--- config.mk ---
export PLATFORM = ihp-sg13g2
export DESIGN_NAME = alu_seq
export DESIGN_NICKNAME = d
export VERILOG_FILES = /design/src/rtl/alu_seq_pkg.sv /design/src/rtl/alu_muldiv.sv /design/src/rtl/alu_seq.sv
export SDC_FILE = /design/constraint.sdc
export NUM_CORES = 1
export LEC_CHECK = 0
export BUFFER_PORTS_ARGS = -buffer_cell sg13g2_buf_2
export CAP_MARGIN = 30
export CORE_ASPECT_RATIO = 0.5
export CORE_UTILIZATION = 65
export CTS_CLUSTER_DIAMETER = 200
export CTS_CLUSTER_SIZE = 7
export DETAILED_ROUTE_END_ITERATION = 7
export PLACE_DENSITY = 0.86
export SLEW_MARGIN = 40
export SYNTH_ARGS = -nofsm -noshare
export SYNTH_HDL_FRONTEND = slang
export SYNTH_SLANG_ARGS = --single-unit
--- constraint.sdc ---
create_clock -name clk -period 4.8 [get_ports clk]
set_input_delay 0.48 -clock clk [delete_from_list [all_inputs] [get_ports clk]]
set_output_delay 0.48 -clock clk [all_outputs]
set_load 0.05 [all_outputs]
--- src/rtl/alu_seq_pkg.sv ---
// ----------------------------------------------------------------------------
// alu_seq_pkg
// Shared types and constants for the alu_seq execute-stage ALU.
//   alu_op_t    : operation select, RV32I ALU ops followed by the eight RV32M ops
//   alu_state_t : result-handshake FSM states (IDLE, BUSY, DONE)
//   MULDIV_OPS  : one bit per alu_op_t code, set for the multiply/divide subset
//   is_muldiv() : looks an op up in MULDIV_OPS
// Codes 18..31 are left undefined and report as illegal.
// ----------------------------------------------------------------------------
package alu_seq_pkg;

    typedef enum logic [4:0] {
        OP_ADD    = 5'd0,
        OP_SUB    = 5'd1,
        OP_SLL    = 5'd2,
        OP_SLT    = 5'd3,
        OP_SLTU   = 5'd4,
        OP_XOR    = 5'd5,
        OP_SRL    = 5'd6,
        OP_SRA    = 5'd7,
        OP_OR     = 5'd8,
        OP_AND    = 5'd9,
        OP_MUL    = 5'd10,
        OP_MULH   = 5'd11,
        OP_MULHSU = 5'd12,
        OP_MULHU  = 5'd13,
        OP_DIV    = 5'd14,
        OP_DIVU   = 5'd15,
        OP_REM    = 5'd16,
        OP_REMU   = 5'd17
    } alu_op_t;

    typedef enum logic [1:0] {
        IDLE = 2'd0,
        BUSY = 2'd1,
        DONE = 2'd2
    } alu_state_t;

    // Bits 10..17 mark MUL..REMU.
    localparam logic [31:0] MULDIV_OPS = 32'h0003_FC00;

    function automatic logic is_muldiv(alu_op_t op);
        return MULDIV_OPS[op];
    endfunction

endpackage

--- src/rtl/alu_muldiv.sv ---
// ----------------------------------------------------------------------------
// alu_muldiv
// Iterative radix-2 RV32M multiply/divide unit. Only built into alu_seq when
// ALU_MULDIV_EN is defined.
//   clk, rst : clock, asynchronous active-low reset
//   start    : load op/a/b and begin; overrides any operation in progress
//   op       : one of MUL..REMU
//   a, b     : raw operands (dividend/divisor for divides)
//   busy     : an operation is iterating
//   done     : combinational, high in the final busy cycle; result valid then
//   result   : final value, meaningful only while done is high
// Operands are converted to magnitudes on entry and the sign is restored on
// exit, so both the shift-add multiplier and the restoring divider run
// unsigned. The last of the XLEN steps is not registered: it is computed
// combinationally in the done cycle so the caller can capture the result on
// the same edge that ends the busy period.
// ----------------------------------------------------------------------------
module alu_muldiv
    import alu_seq_pkg::*;
#(
    parameter int XLEN = 32
) (
    input  logic            clk,
    input  logic            rst,
    input  logic            start,
    input  alu_op_t         op,
    input  logic [XLEN-1:0] a,
    input  logic [XLEN-1:0] b,
    output logic            busy,
    output logic            done,
    output logic [XLEN-1:0] result
);

    localparam int SHW = $clog2(XLEN);

    logic                busy_q;
    logic [SHW-1:0]      cnt_q;
    alu_op_t             op_q;
    logic [XLEN-1:0]     mag_a_q;
    logic [XLEN-1:0]     mag_b_q;
    logic [XLEN-1:0]     a_raw_q;
    logic                neg_q;
    logic                neg_rem_q;
    logic                b_zero_q;
    logic [2*XLEN-1:0]   prod_q;
    logic [XLEN-1:0]     rem_q;
    logic [XLEN-1:0]     quo_q;

    logic                sign_a;
    logic                sign_b;
    logic [XLEN-1:0]     mag_a;
    logic [XLEN-1:0]     mag_b;
    logic                last;

    logic [XLEN:0]       mul_sum;
    logic [2*XLEN-1:0]   prod_d;
    logic [XLEN:0]       div_shift;
    logic [XLEN-1:0]     rem_d;
    logic [XLEN-1:0]     quo_d;
    logic [2*XLEN-1:0]   prod_fix;
    logic [XLEN-1:0]     quo_fix;
    logic [XLEN-1:0]     rem_fix;

    // Entry sign handling: which operands are treated as signed for this op.
    always_comb begin
        sign_a = a[XLEN-1] && (op == OP_MULH || op == OP_MULHSU ||
                               op == OP_DIV  || op == OP_REM);
        sign_b = b[XLEN-1] && (op == OP_MULH || op == OP_DIV || op == OP_REM);
        mag_a  = sign_a ? -a : a;
        mag_b  = sign_b ? -b : b;
    end

    assign last = (cnt_q == SHW'(XLEN - 1));
    assign busy = busy_q;
    assign done = busy_q && last;

    // One multiply step and one restoring-divide step from the current state.
    always_comb begin
        mul_sum   = {1'b0, prod_q[2*XLEN-1:XLEN]} + (prod_q[0] ? {1'b0, mag_a_q} : '0);
        prod_d    = {mul_sum, prod_q[XLEN-1:1]};
        div_shift = {rem_q, quo_q[XLEN-1]};
        if (div_shift >= {1'b0, mag_b_q}) begin
            rem_d = XLEN'(div_shift - {1'b0, mag_b_q});
            quo_d = {quo_q[XLEN-2:0], 1'b1};
        end else begin
            rem_d = div_shift[XLEN-1:0];
            quo_d = {quo_q[XLEN-2:0], 1'b0};
        end
    end

    // Exit sign fix-up plus the RISC-V divide-by-zero convention. Signed
    // overflow (MIN / -1) needs no special case: the magnitude quotient 2^(XLEN-1)
    // negates back to MIN and the remainder is 0.
    always_comb begin
        prod_fix = neg_q ? -prod_d : prod_d;
        quo_fix  = neg_q ? -quo_d : quo_d;
        rem_fix  = neg_rem_q ? -rem_d : rem_d;
        result   = '0;
        case (op_q)
            OP_MUL:                         result = prod_fix[XLEN-1:0];
            OP_MULH, OP_MULHSU, OP_MULHU:   result = prod_fix[2*XLEN-1:XLEN];
            OP_DIV, OP_DIVU:                result = b_zero_q ? '1 : quo_fix;
            OP_REM, OP_REMU:                result = b_zero_q ? a_raw_q : rem_fix;
            default:                        result = '0;
        endcase
    end

    // Operand load on start, then one registered step per busy cycle.
    always_ff @(posedge clk or negedge rst) begin
        if (!rst) begin
            busy_q    <= 1'b0;
            cnt_q     <= '0;
            op_q      <= OP_MUL;
            mag_a_q   <= '0;
            mag_b_q   <= '0;
            a_raw_q   <= '0;
            neg_q     <= 1'b0;
            neg_rem_q <= 1'b0;
            b_zero_q  <= 1'b0;
            prod_q    <= '0;
            rem_q     <= '0;
            quo_q     <= '0;
        end else if (start) begin
            busy_q    <= 1'b1;
            cnt_q     <= '0;
            op_q      <= op;
            mag_a_q   <= mag_a;
            mag_b_q   <= mag_b;
            a_raw_q   <= a;
            neg_q     <= sign_a ^ sign_b;
            neg_rem_q <= sign_a;
            b_zero_q  <= (b == '0);
            prod_q    <= {{XLEN{1'b0}}, mag_b};
            rem_q     <= '0;
            quo_q     <= mag_a;
        end else if (busy_q) begin
            prod_q <= prod_d;
            rem_q  <= rem_d;
            quo_q  <= quo_d;
            cnt_q  <= cnt_q + SHW'(1);
            if (last) begin
                busy_q <= 1'b0;
            end
        end
    end

endmodule

--- src/rtl/alu_seq.sv ---
// ----------------------------------------------------------------------------
// alu_seq
// Execute-stage integer ALU with valid/ready handshakes on both sides and a
// registered result. Full RV32I ALU op set; every op except SUB may take its
// second operand from imm_i.
// Optional feature macro: ALU_MULDIV_EN -- when defined, the RV32M ops run on
// the iterative alu_muldiv unit (XLEN+1 cycle latency); otherwise they finish
// in one cycle with rd_data=0 and illegal=1.
//   clk, rst           : clock, asynchronous active-low reset
//   flush              : drop whatever is in flight, return to IDLE
//   in_valid/in_ready  : op acceptance handshake
//   alu_op, is_imm     : operation and operand-B select
//   rs1_data, rs2_data : register operands
//   imm_i              : sign-extended immediate
//   out_valid/out_ready: result handshake
//   rd_data, illegal   : registered result and its qualifier
// XLEN must be a power of two and at least 8.
// ----------------------------------------------------------------------------
module alu_seq
    import alu_seq_pkg::*;
#(
    parameter int XLEN = 32
) (
    input  logic            clk,
    input  logic            rst,
    input  logic            flush,
    input  logic            in_valid,
    output logic            in_ready,
    input  alu_op_t         alu_op,
    input  logic            is_imm,
    input  logic [XLEN-1:0] rs1_data,
    input  logic [XLEN-1:0] rs2_data,
    input  logic [XLEN-1:0] imm_i,
    output logic            out_valid,
    input  logic            out_ready,
    output logic [XLEN-1:0] rd_data,
    output logic            illegal
);

    localparam int SHW = $clog2(XLEN);

    alu_state_t      state_q, state_d;
    logic [XLEN-1:0] rd_q, rd_d;
    logic            ill_q, ill_d;
    logic            accept;

    logic [XLEN-1:0] op_b;
    logic [SHW-1:0]  shamt;
    logic [XLEN-1:0] sc_result;
    logic            sc_illegal;

`ifdef ALU_MULDIV_EN
    logic            md_start;
    logic            md_busy;
    logic            md_done;
    logic [XLEN-1:0] md_result;

    alu_muldiv #(
        .XLEN (XLEN)
    ) u_muldiv (
        .clk    (clk),
        .rst    (rst),
        .start  (md_start),
        .op     (alu_op),
        .a      (rs1_data),
        .b      (op_b),
        .busy   (md_busy),
        .done   (md_done),
        .result (md_result)
    );
`endif

    // A consumed result frees the register in the same cycle, which is what
    // allows one single-cycle op per clock. A flush blocks acceptance.
    assign in_ready  = !flush && ((state_q == IDLE) || (state_q == DONE && out_ready));
    assign accept    = in_valid && in_ready;
    assign out_valid = (state_q == DONE);
    assign rd_data   = rd_q;
    assign illegal   = ill_q;

    // Single-cycle datapath. SUB always subtracts rs2_data.
    always_comb begin
        op_b       = is_imm ? imm_i : rs2_data;
        shamt      = op_b[SHW-1:0];
        sc_result  = '0;
        sc_illegal = 1'b0;
        case (alu_op)
            OP_ADD:  sc_result = rs1_data + op_b;
            OP_SUB:  sc_result = rs1_data - rs2_data;
            OP_SLL:  sc_result = rs1_data << shamt;
            OP_SLT:  sc_result = {{(XLEN-1){1'b0}}, ($signed(rs1_data) < $signed(op_b))};
            OP_SLTU: sc_result = {{(XLEN-1){1'b0}}, (rs1_data < op_b)};
            OP_XOR:  sc_result = rs1_data ^ op_b;
            OP_SRL:  sc_result = rs1_data >> shamt;
            OP_SRA:  sc_result = $unsigned($signed(rs1_data) >>> shamt);
            OP_OR:   sc_result = rs1_data | op_b;
            OP_AND:  sc_result = rs1_data & op_b;
            default: sc_illegal = 1'b1;
        endcase
    end

    // Next-state and result-register update. Flush wins over everything.
    always_comb begin
        state_d = state_q;
        rd_d    = rd_q;
        ill_d   = ill_q;
`ifdef ALU_MULDIV_EN
        md_start = 1'b0;
`endif
        if (flush) begin
            state_d = IDLE;
        end else begin
            case (state_q)
                IDLE, DONE: begin
                    if (state_q == DONE && out_ready) begin
                        state_d = IDLE;
                    end
                    if (accept) begin
`ifdef ALU_MULDIV_EN
                        if (is_muldiv(alu_op)) begin
                            state_d  = BUSY;
                            md_start = 1'b1;
                        end else begin
                            state_d = DONE;
                            rd_d    = sc_result;
                            ill_d   = sc_illegal;
                        end
`else
                        state_d = DONE;
                        rd_d    = sc_result;
                        ill_d   = sc_illegal;
`endif
                    end
                end
                BUSY: begin
`ifdef ALU_MULDIV_EN
                    if (md_busy && md_done) begin
                        state_d = DONE;
                        rd_d    = md_result;
                        ill_d   = 1'b0;
                    end
`else
                    state_d = IDLE;
`endif
                end
                default: state_d = IDLE;
            endcase
        end
    end

    // State and result registers.
    always_ff @(posedge clk or negedge rst) begin
        if (!rst) begin
            state_q <= IDLE;
            rd_q    <= '0;
            ill_q   <= 1'b0;
        end else begin
            state_q <= state_d;
            rd_q    <= rd_d;
            ill_q   <= ill_d;
        end
    end

endmodule

# Word level (Yosys, flattened, before mapping)
# Index checks and enable logic that the tools add are counted.
[classes]
n_reduce_logical = 10
addsub = 2
bitwise = 4
shift = 3
magnitude_cmp = 2
n_mux = 7
n_eq_ne = 11
[op_table]
columns = ["operator", "n"]
rows = [
  ["$pmux 32 s10", 1],
  ["$lt 32x32->1", 2],
  ["$add 32x32->32", 1],
  ["$and 32x32->32", 1],
  ["$mux 32", 1],
  ["$or 32x32->32", 1],
  ["$shl 32x5->32", 1],
  ["$shr 32x5->32", 1],
  ["$sshr 32x5->32", 1],
  ["$sub 32x32->32", 1],
  ["$xor 32x32->32", 1],
  ["$eq 5x3->1 const B", 4],
  ["$eq 5x2->1 const B", 2],
  ["$eq 5x4->1 const B", 2],
  ["$reduce_or 10->1", 1],
  ["$mux 2", 4],
  ["$eq 5x1->1 const B", 1],
  ["$logic_not 5->1", 1],
  ["$ne 4x4->1 const B", 1],
  ["$logic_and 1x1->1", 3],
  ["$reduce_and 3->1", 1],
  ["$eq 2x2->1 const B", 1],
  ["$logic_not 2->1", 1],
  ["$reduce_or 2->1", 1],
  ["4 further kinds", 4],
]
[word_totals]
reg_bits = 35
inputBits = 107
wordCells = 42
out_inout_bits = 35

# Logic depth before layout (Yosys ltp)
# Gate-level depths: netlist (run 1).
[logic_depth]
word_depth = 8
mapped_depth = 23
depth_no_buf = 15

# Worst setup path before layout (run 1)
# No wires, ideal clock.
[synth_timing]
path_kind = "in2reg"
startpoint = "input port rs2_data[0]"
endpoint = "register rd_q[30], in the netlist rd_data[30]"
cell_stages = 22
path_buffers = 7
path_slack_ps = 1864
t_required_ps = 4682
setup_ps = 118
t_arrival_ps = 2818
path_cell_list = "buf_8 -> nor4_2 -> a21o_1 -> buf_2 -> buf_8 -> nand4_1 -> buf_4 -> or3_1 -> and4_1 -> buf_4 -> a221oi_1 -> o21ai_1 -> or4_1 -> a21oi_2 -> o21ai_1 -> buf_4 -> a221oi_1 -> buf_2 -> nor2_2 -> a221oi_1 -> or4_1 -> and3_1"
[synth_via]
elab_chain_cells = 3
elab_cells_between_ends = 7
classes_between = "add/sub: 2; shift: 3; mux: 2"
[synth_rtl]
columns = ["item", "line_no", "source"]
rows = [
  ["start: declaration", "alu_seq.sv:32", "input logic [XLEN-1:0] rs2_data,"],
  ["$mux 32", "alu_seq.sv:83", "op_b = is_imm ? imm_i : rs2_data;"],
  ["$add 32x32->32 (tied with other cells)", "alu_seq.sv:88", "OP_ADD: sc_result = rs1_data + op_b;"],
  ["$pmux 32 s10 *", "alu_seq.sv:87", "case (alu_op)"],
  ["end signal: assignment", "alu_seq.sv:159", "rd_q <= rd_d;"],
  ["end: declaration", "alu_seq.sv:43", "logic [XLEN-1:0] rd_q, rd_d;"],
]
# Mark *: on every way between the ends. The rest lies on a longest branch, timed or not.
# A chain may end at the register's enable or synchronous reset.

# Worst setup path in the final report (run 1)
[layout_timing]
startpoint = "input port is_imm"
endpoint = "register rd_q[30], in the netlist rd_data[30]"
[layout_via]
elab_chain_cells = 3
elab_cells_between_ends = 9
classes_between = "add/sub: 1; shift: 3; mux: 2; bitwise: 3"
[layout_rtl]
columns = ["item", "line_no", "source"]
rows = [
  ["start: declaration", "alu_seq.sv:30", "input logic is_imm,"],
  ["$mux 32 *", "alu_seq.sv:83", ""],
  ["$add 32x32->32 (tied with other cells)", "alu_seq.sv:88", ""],
  ["$pmux 32 s10 *", "alu_seq.sv:87", ""],
]
# Marks and branches as above.

==> metrics.txt, run 1 <==
number of I/O pins 142; CP startpoint kind input port; PortBufs 141; WL Metal3 27400 um; Crit. End Element flop; wl on Metal2 22900 um; worst-skew pair later-pin latency 0.17 ns; fin worst setup slack 0.937 ns; Sequential cell area 1670 sq um; Logic pwr share 59.3%; Pwr Density 85.4 nW/um^2; htree depth 3; final setup skew 0.00351 ns; Tot Pwr 1.68 mW; Routed Antenna Nets 0; drt pass-1 iters 5; DR WL Metal4 7720 um; drt total wl 59700 um; DRC Markers 0; Syn Inst Count 1768; endpoints failing hold 0; Die W 277 um; pin count of the biggest net entering global routing 9; grt ovf 0; Core ar. 28300 sq um; final period utilization 80.5%; layout cell share with drive strength beyond 1 9.24%; wire length per cell 31.9 um; Synthesized Nets 1875; synth warn 1; fin crit period 3.86 ns; die height 156 um; CP Data Required Time 4.85 ns; Mean Syn Cell Area 10.8 sq um; hold_buf cts 0; sw power 0.756 mW; RSZ-0062 raised after global routing false; Multi-input gate area 14900 sq um; number of post-CTS setup repair buffers 0; Max clock buf depth 2; post-DP HPWL 50800 um; sequential share of power 27.4%; Initial Util 67.4%; Clock Power Share 13.4%; Clock Sinks 34; # resized after CTS 0; Synth Register Bits 34; Final #Nets 1975; post-synthesis sequential area ratio 8.74%; vias per std cell 7.62; Worst-path clk slew 0.03 ns; Iter 0 DRT Violations 1828; Final Setup Violations 0; post-synth cell types 36; initial antenna violation count 0; Slew Viols, Final 0; WS Path Type input port to flop; row count 31; VDD IR-drop max 1.36 mV; TritonCTS clock tree built; Slew HR 57.2%; Max Fanout on Critical Path 8; Cell Area, Synth 19100 sq um; max_cap viols 0; Worst Path Arrival 3.92 ns; Pleak 630 nW; switching share of power 44.9%; measured slew at the worst slew-check pin 1.07 ns; Hold Path Class flop to flop; Final Wtd Congestion 0.747; uppermost routed layer Metal5; post-route setup TNS 0 ns; status finished, final reports clean; vias 14.3k; vias in the first global route 13.1k; Max Freq 0.259 GHz; Antenna diodes 0; first-pass GRT wire length 89400 um; FILL cells 1495; Place WS 0.857 ns; die area 43300 sq um; Root Buffer buf_8; P_int 0.927 mW; cts bufs inserted 9; synth-to-layout area growth 3.49%; max-fanout violation count 0; total track usage 17.6%; tap cells 0
-- worst paths after layout --
path | startpoint | to | slack, ns | cells after the start
max | is_imm | rd_data[30]$_DFFE_PN0P_ | 0.94 | 18
min | rd_data[11]$_DFFE_PN0P_ | rd_data[11]$_DFFE_PN0P_ | 0.29 | 2
max reg2reg | state_q[1]$_DFFE_PN0P_ | rd_data[0]$_DFFE_PN0P_ | 2.92 | 9
min reg2reg | rd_data[11]$_DFFE_PN0P_ | rd_data[11]$_DFFE_PN0P_ | 0.29 | 2
max in group asynchronous | rst | rd_data[14]$_DFFE_PN0P_ | 3.74 | 3
min in group asynchronous | rst | rd_data[18]$_DFFE_PN0P_ | 0.52 | 1
-- placed cells by master, fill, tap and decap left out, types with 53 or more instances in the layout --
cell      synthesis  final
a21o_1           53     53
a21oi_1         172    172
buf_1           149    170
buf_2            39    142
a221oi_1         70     70
nor2_1          226    226
nor3_1           64     64
nand2_1         186    186
o21ai_1         167    167
mux2_1          114    114
inv_1            75     81
nand3_1          60     60
xnor2_1          61     61
-- cells by family (layout without fill, tap and decap cells) --
| group | Yosys count | count (layout) | share of synthesized area [%] |
|---|---|---|---|
| flip-flops | 34 | 34 | 8.74 |
| AO/OA/AOI/OAI | 513 | 513 | 28.0 |
| multiplexers | 117 | 117 | 11.5 |
| buffers and inverters | 298 | 402 | 13.2 |
| XOR/XNOR | 73 | 73 | 5.56 |
| AND/OR/NAND/NOR | 733 | 733 | 33.1 |
-- power by group through the flow --
| stage | Clock [mW] | Combinational (mW) | Sequential, mW |
|---|---|---|---|
| 2_1_floorplan | 0 | 0.612 | 0.542 |
| 3_3_place_gp | 0 | 0.926 | 0.461 |
| 3_5_place_dp | 0 | 0.951 | 0.463 |
| 4_1_cts | 0.225 | 0.955 | 0.461 |
| 5_1_grt | 0.238 | 1.05 | 0.464 |
| 6_report | 0.225 | 0.998 | 0.460 |
-- through the flow --
stage / hold WS (ns) / cell area, sq um / instances / utilization, %
global route: 0.309 / 19700 / 1872 / 69.7
CTS: 0.291 / 19700 / 1872 / 69.7
detailed placement: 0.282 / 19500 / 1857 / 68.8
global placement: 0.274 / 19500 / 1857 / 68.8
floorplan: 0.409 / 19100 / 1768 / -
finish: 0.287 / 19700 / 1872 / 69.7
-- registers in the layout, indices dropped and copies added, names as in the netlist --
name / flops
illegal: 1
state_q: 1
rd_data: 32
-- worst max-delay path, cell delays in order --
cell	delay, ns
buf_2	0.11
buf_1	0.15
nor3_1	0.18
a21o_1	0.19
nand4_1	0.41
buf_1	0.26
o21ai_1	0.15
nand3_1	0.24
xnor2_1	0.18
nor4_1	0.20
nor3_2	0.09
or2_1	0.12
o21ai_1	0.34
a221oi_1	0.28
nor2_2	0.12
a221oi_1	0.09
or4_1	0.24
and3_1	0.08
-- per-layer routing --
layer,track usage [%],vias to the layer above
Metal5,1.09,-
Metal4,2.75,146
Metal3,29.5,1354
Metal2,38.4,6361
Metal1,-,6397
-- area by class of cell --
cell class | instances | share of cell area (%)
inverters | 75 | 2.07
multi-input cells | 1436 | 75.5
clock inverters | 6 | 0.166
clock buffers | 9 | 1.08
flip-flops and latches | 34 | 8.45
repair buffers | 312 | 12.8
-- synthesized netlist by cell type (all sizes together) --
cell type | number | area, sq um
a21o | 53 | 673
nand2b | 24 | 218
nand2 | 187 | 1360
a221oi | 70 | 1020
a21oi | 176 | 1620
dfrbpq | 34 | 1670
buf | 223 | 2100
nand3 | 60 | 544
and2 | 32 | 290
or4 | 10 | 145
o21ai | 167 | 1520
nor2 | 228 | 1660
and4 | 7 | 102
nor3 | 72 | 711
nand4 | 19 | 207
and3 | 6 | 76.2
mux2 | 114 | 2070
nor4 | 28 | 381
a22oi | 47 | 510
xor2 | 12 | 174
mux4 | 3 | 114
nor2b | 25 | 227
nand3b | 8 | 102
xnor2 | 61 | 885
or3 | 9 | 114
or2 | 18 | 163
inv | 75 | 408
Note: power is estimated with default switching activity, not from simulation.
==> run 2: changes to the inputs <==
--- a/config.mk
+++ b/config.mk
@@ -8,11 +8,11 @@
 export BUFFER_PORTS_ARGS = -buffer_cell sg13g2_buf_2
 export CAP_MARGIN = 30
 export CORE_ASPECT_RATIO = 0.5
-export CORE_UTILIZATION = 65
+export CORE_UTILIZATION = 63
 export CTS_CLUSTER_DIAMETER = 200
 export CTS_CLUSTER_SIZE = 7
 export DETAILED_ROUTE_END_ITERATION = 7
-export PLACE_DENSITY = 0.86
+export PLACE_DENSITY = 0.84
 export SLEW_MARGIN = 40
 export SYNTH_ARGS = -nofsm -noshare
 export SYNTH_HDL_FRONTEND = slang
==> constraint.sdc (replaced) <==
create_clock -name clk -period 3.9 [get_ports clk]
set_input_delay 0.39 -clock clk [delete_from_list [all_inputs] [get_ports clk]]
set_output_delay 0.39 -clock clk [all_outputs]
set_load 0.05 [all_outputs]
==> metrics.txt, run 2 (synthesized netlist as in run 1, its figures left out) <==
Initial Util 64.2% (-3.1 points); pin count of the biggest net entering global routing 9 (unchanged); RSZ-0062 raised after global routing false; CP Data Required Time 3.95 ns (-0.90 ns); fin worst setup slack 0.250 ns (-0.686 ns); fin crit period 3.65 ns; vias 14.3k (+0.57%); Sequential cell area 1670 sq um (unchanged); final period utilization 93.6%; Max clock buf depth 2 (unchanged); cts bufs inserted 9 (unchanged); grt ovf 0 (unchanged); total track usage 17.3% (-0.31 points); VDD IR-drop max 2.06 mV (+52%); DRC Markers 0 (unchanged); Pwr Density 104 nW/um^2 (+22%); worst-skew pair later-pin latency 0.17 ns (about the same); Final #Nets 1988 (+0.66%); measured slew at the worst slew-check pin 0.539 ns (-0.533 ns); die height 158 um (+1.2%); most common cell after layout, fill and taps aside nor2_1; FILL cells 1648 (+10%); CP startpoint kind input port; Final Wtd Congestion 0.772 (+3.3%); Clock Sinks 34 (unchanged); layout cell share with drive strength beyond 1 9.28% (+0.042 points); number of I/O pins 142 (unchanged); post-route setup TNS 0 ns (unchanged); max reg flops 32 (unchanged); Pleak 700 nW (+11%); vias in the first global route 13.2k (+0.53%); drt pass-1 iters 7 (+2); endpoints failing hold 0 (unchanged); die area 44400 sq um (+2.6%); synth-to-layout area growth 4.04%; Layout Cell Area excl Fill 19800 sq um (+0.52%); final setup skew 0.00225 ns (-0.00126 ns); Core ar. 29700 sq um (+4.9%); status finished, final reports clean; area post-placement 19500 sq um (+0.37%); tap cells 0 (unchanged); WS Path Type input port to flop; commonest non-fill, non-tap cells in the layout nor2_1 (226), nand2_1 (186), buf_1 (181); Slew HR 78.5% (+21 points); Final Setup Violations 0 (unchanged); Routed Antenna Nets 0 (unchanged); Hold Path Class flop to flop; Max Fanout on Critical Path 8 (unchanged); vias per std cell 7.61 (-0.13%); Worst-path clk slew 0.02 ns (about the same); Max Freq 0.274 GHz; Worst Path Arrival 3.70 ns (-0.22 ns); Place WS 0.113 ns (-0.744 ns); TritonCTS clock tree built; post-DP HPWL 52100 um (+2.5%); Tot Pwr 2.07 mW (+23%); row count 32 (+3.2%); first-pass GRT wire length 89900 um (+0.55%); max-fanout violation count 0 (unchanged); Root Buffer buf_8; Multi-input gate area 14900 sq um (unchanged); Antenna diodes 0 (unchanged); R2R depth 9 (unchanged); Iter 0 DRT Violations 1912 (+4.6%); Crit. End Element flop; PortBufs 141 (unchanged); initial antenna violation count 0 (unchanged); wire length per cell 32.1 um (+0.59%); Die W 281 um (+1.4%); htree depth 3 (unchanged); # resized after CTS 0 (unchanged); Slew Viols, Final 0 (unchanged); max_cap viols 0 (unchanged); hold path cells 2 (unchanged); drt total wl 60500 um (+1.3%)
==> run 2: cell types whose count changed in the layout (fill, tap and decap cells not counted), sizes merged <==
cell  before  now
buf      321  334
==> run 2: what timing repair did <==
| item | 4_1_cts | 5_1_grt |
|---|---|---|
| setup buffers | 0 | 4 |
| endpoints found under the hold margin | 0 | 0 |
| setup endpoints to repair | 0 | 3 |
| hold buffers | 0 | 0 |
==> run 2: per-stage QoR <==
| step | cells | util (%) | hold WS (ns) |
|---|---|---|---|
| floorplan | 1768 | - | 0.409 |
| global placement | 1866 | 65.9 | 0.277 |
| detailed placement | 1866 | 65.9 | 0.280 |
| CTS | 1881 | 66.7 | 0.287 |
| global route | 1885 | 66.8 | 0.304 |
| finish | 1885 | 66.8 | 0.286 |
==> run 2: final cells by class <==
class / instances / share of cell area [%]
repair buffers: 325 / 13.2
clock inverters: 6 / 0.165
inverters: 75 / 2.06
multi-input cells: 1436 / 75.1
flip-flops and latches: 34 / 8.40
clock buffers: 9 / 1.07
==> run 2: critical path, stage by stage <==
cell and delay [ns]:
buf_2 0.10, buf_1 0.13, buf_1 0.16, buf_2 0.16, buf_1 0.21, mux2_1 0.27
buf_1 0.15, or3_1 0.17, nor3_2 0.13, nand3_1 0.29, nor3_1 0.20, xor2_1 0.10
o21ai_1 0.26, nand2_1 0.12, a221oi_1 0.29, nor2_2 0.12, a221oi_1 0.18, or4_1 0.17
and3_1 0.11
==> run 2: worst paths after layout <==
kind                                            to  slack, ns               startpoint
max                        rd_data[30]$_DFFE_PN0P_       0.25                   is_imm
min in group asynchronous   rd_data[3]$_DFFE_PN0P_       0.47                      rst
min                        rd_data[18]$_DFFE_PN0P_       0.29  rd_data[18]$_DFFE_PN0P_
max in group asynchronous  rd_data[31]$_DFFE_PN0P_       2.67                      rst
max reg2reg                 rd_data[0]$_DFFE_PN0P_       2.04   state_q[1]$_DFFE_PN0P_
min reg2reg                rd_data[18]$_DFFE_PN0P_       0.29  rd_data[18]$_DFFE_PN0P_
==> run 2: metal layers <==
layer / share of wire (%) / GRT usage, % / wire length (um)
Metal2: 37 / 38.7 / 22700
Metal3: 44 / 27.2 / 26500
Metal4: 15 / 3.67 / 9050
Metal5: 3.8 / 1.51 / 2320
==> run 2: power by group <==
part / internal [mW] / switching [mW] / total (mW)
sequential: 0.543 / 0.0225 / 0.566
combinational: 0.427 / 0.807 / 1.23
clock: 0.174 / 0.0950 / 0.269
total: 1.14 / 0.925 / 2.07
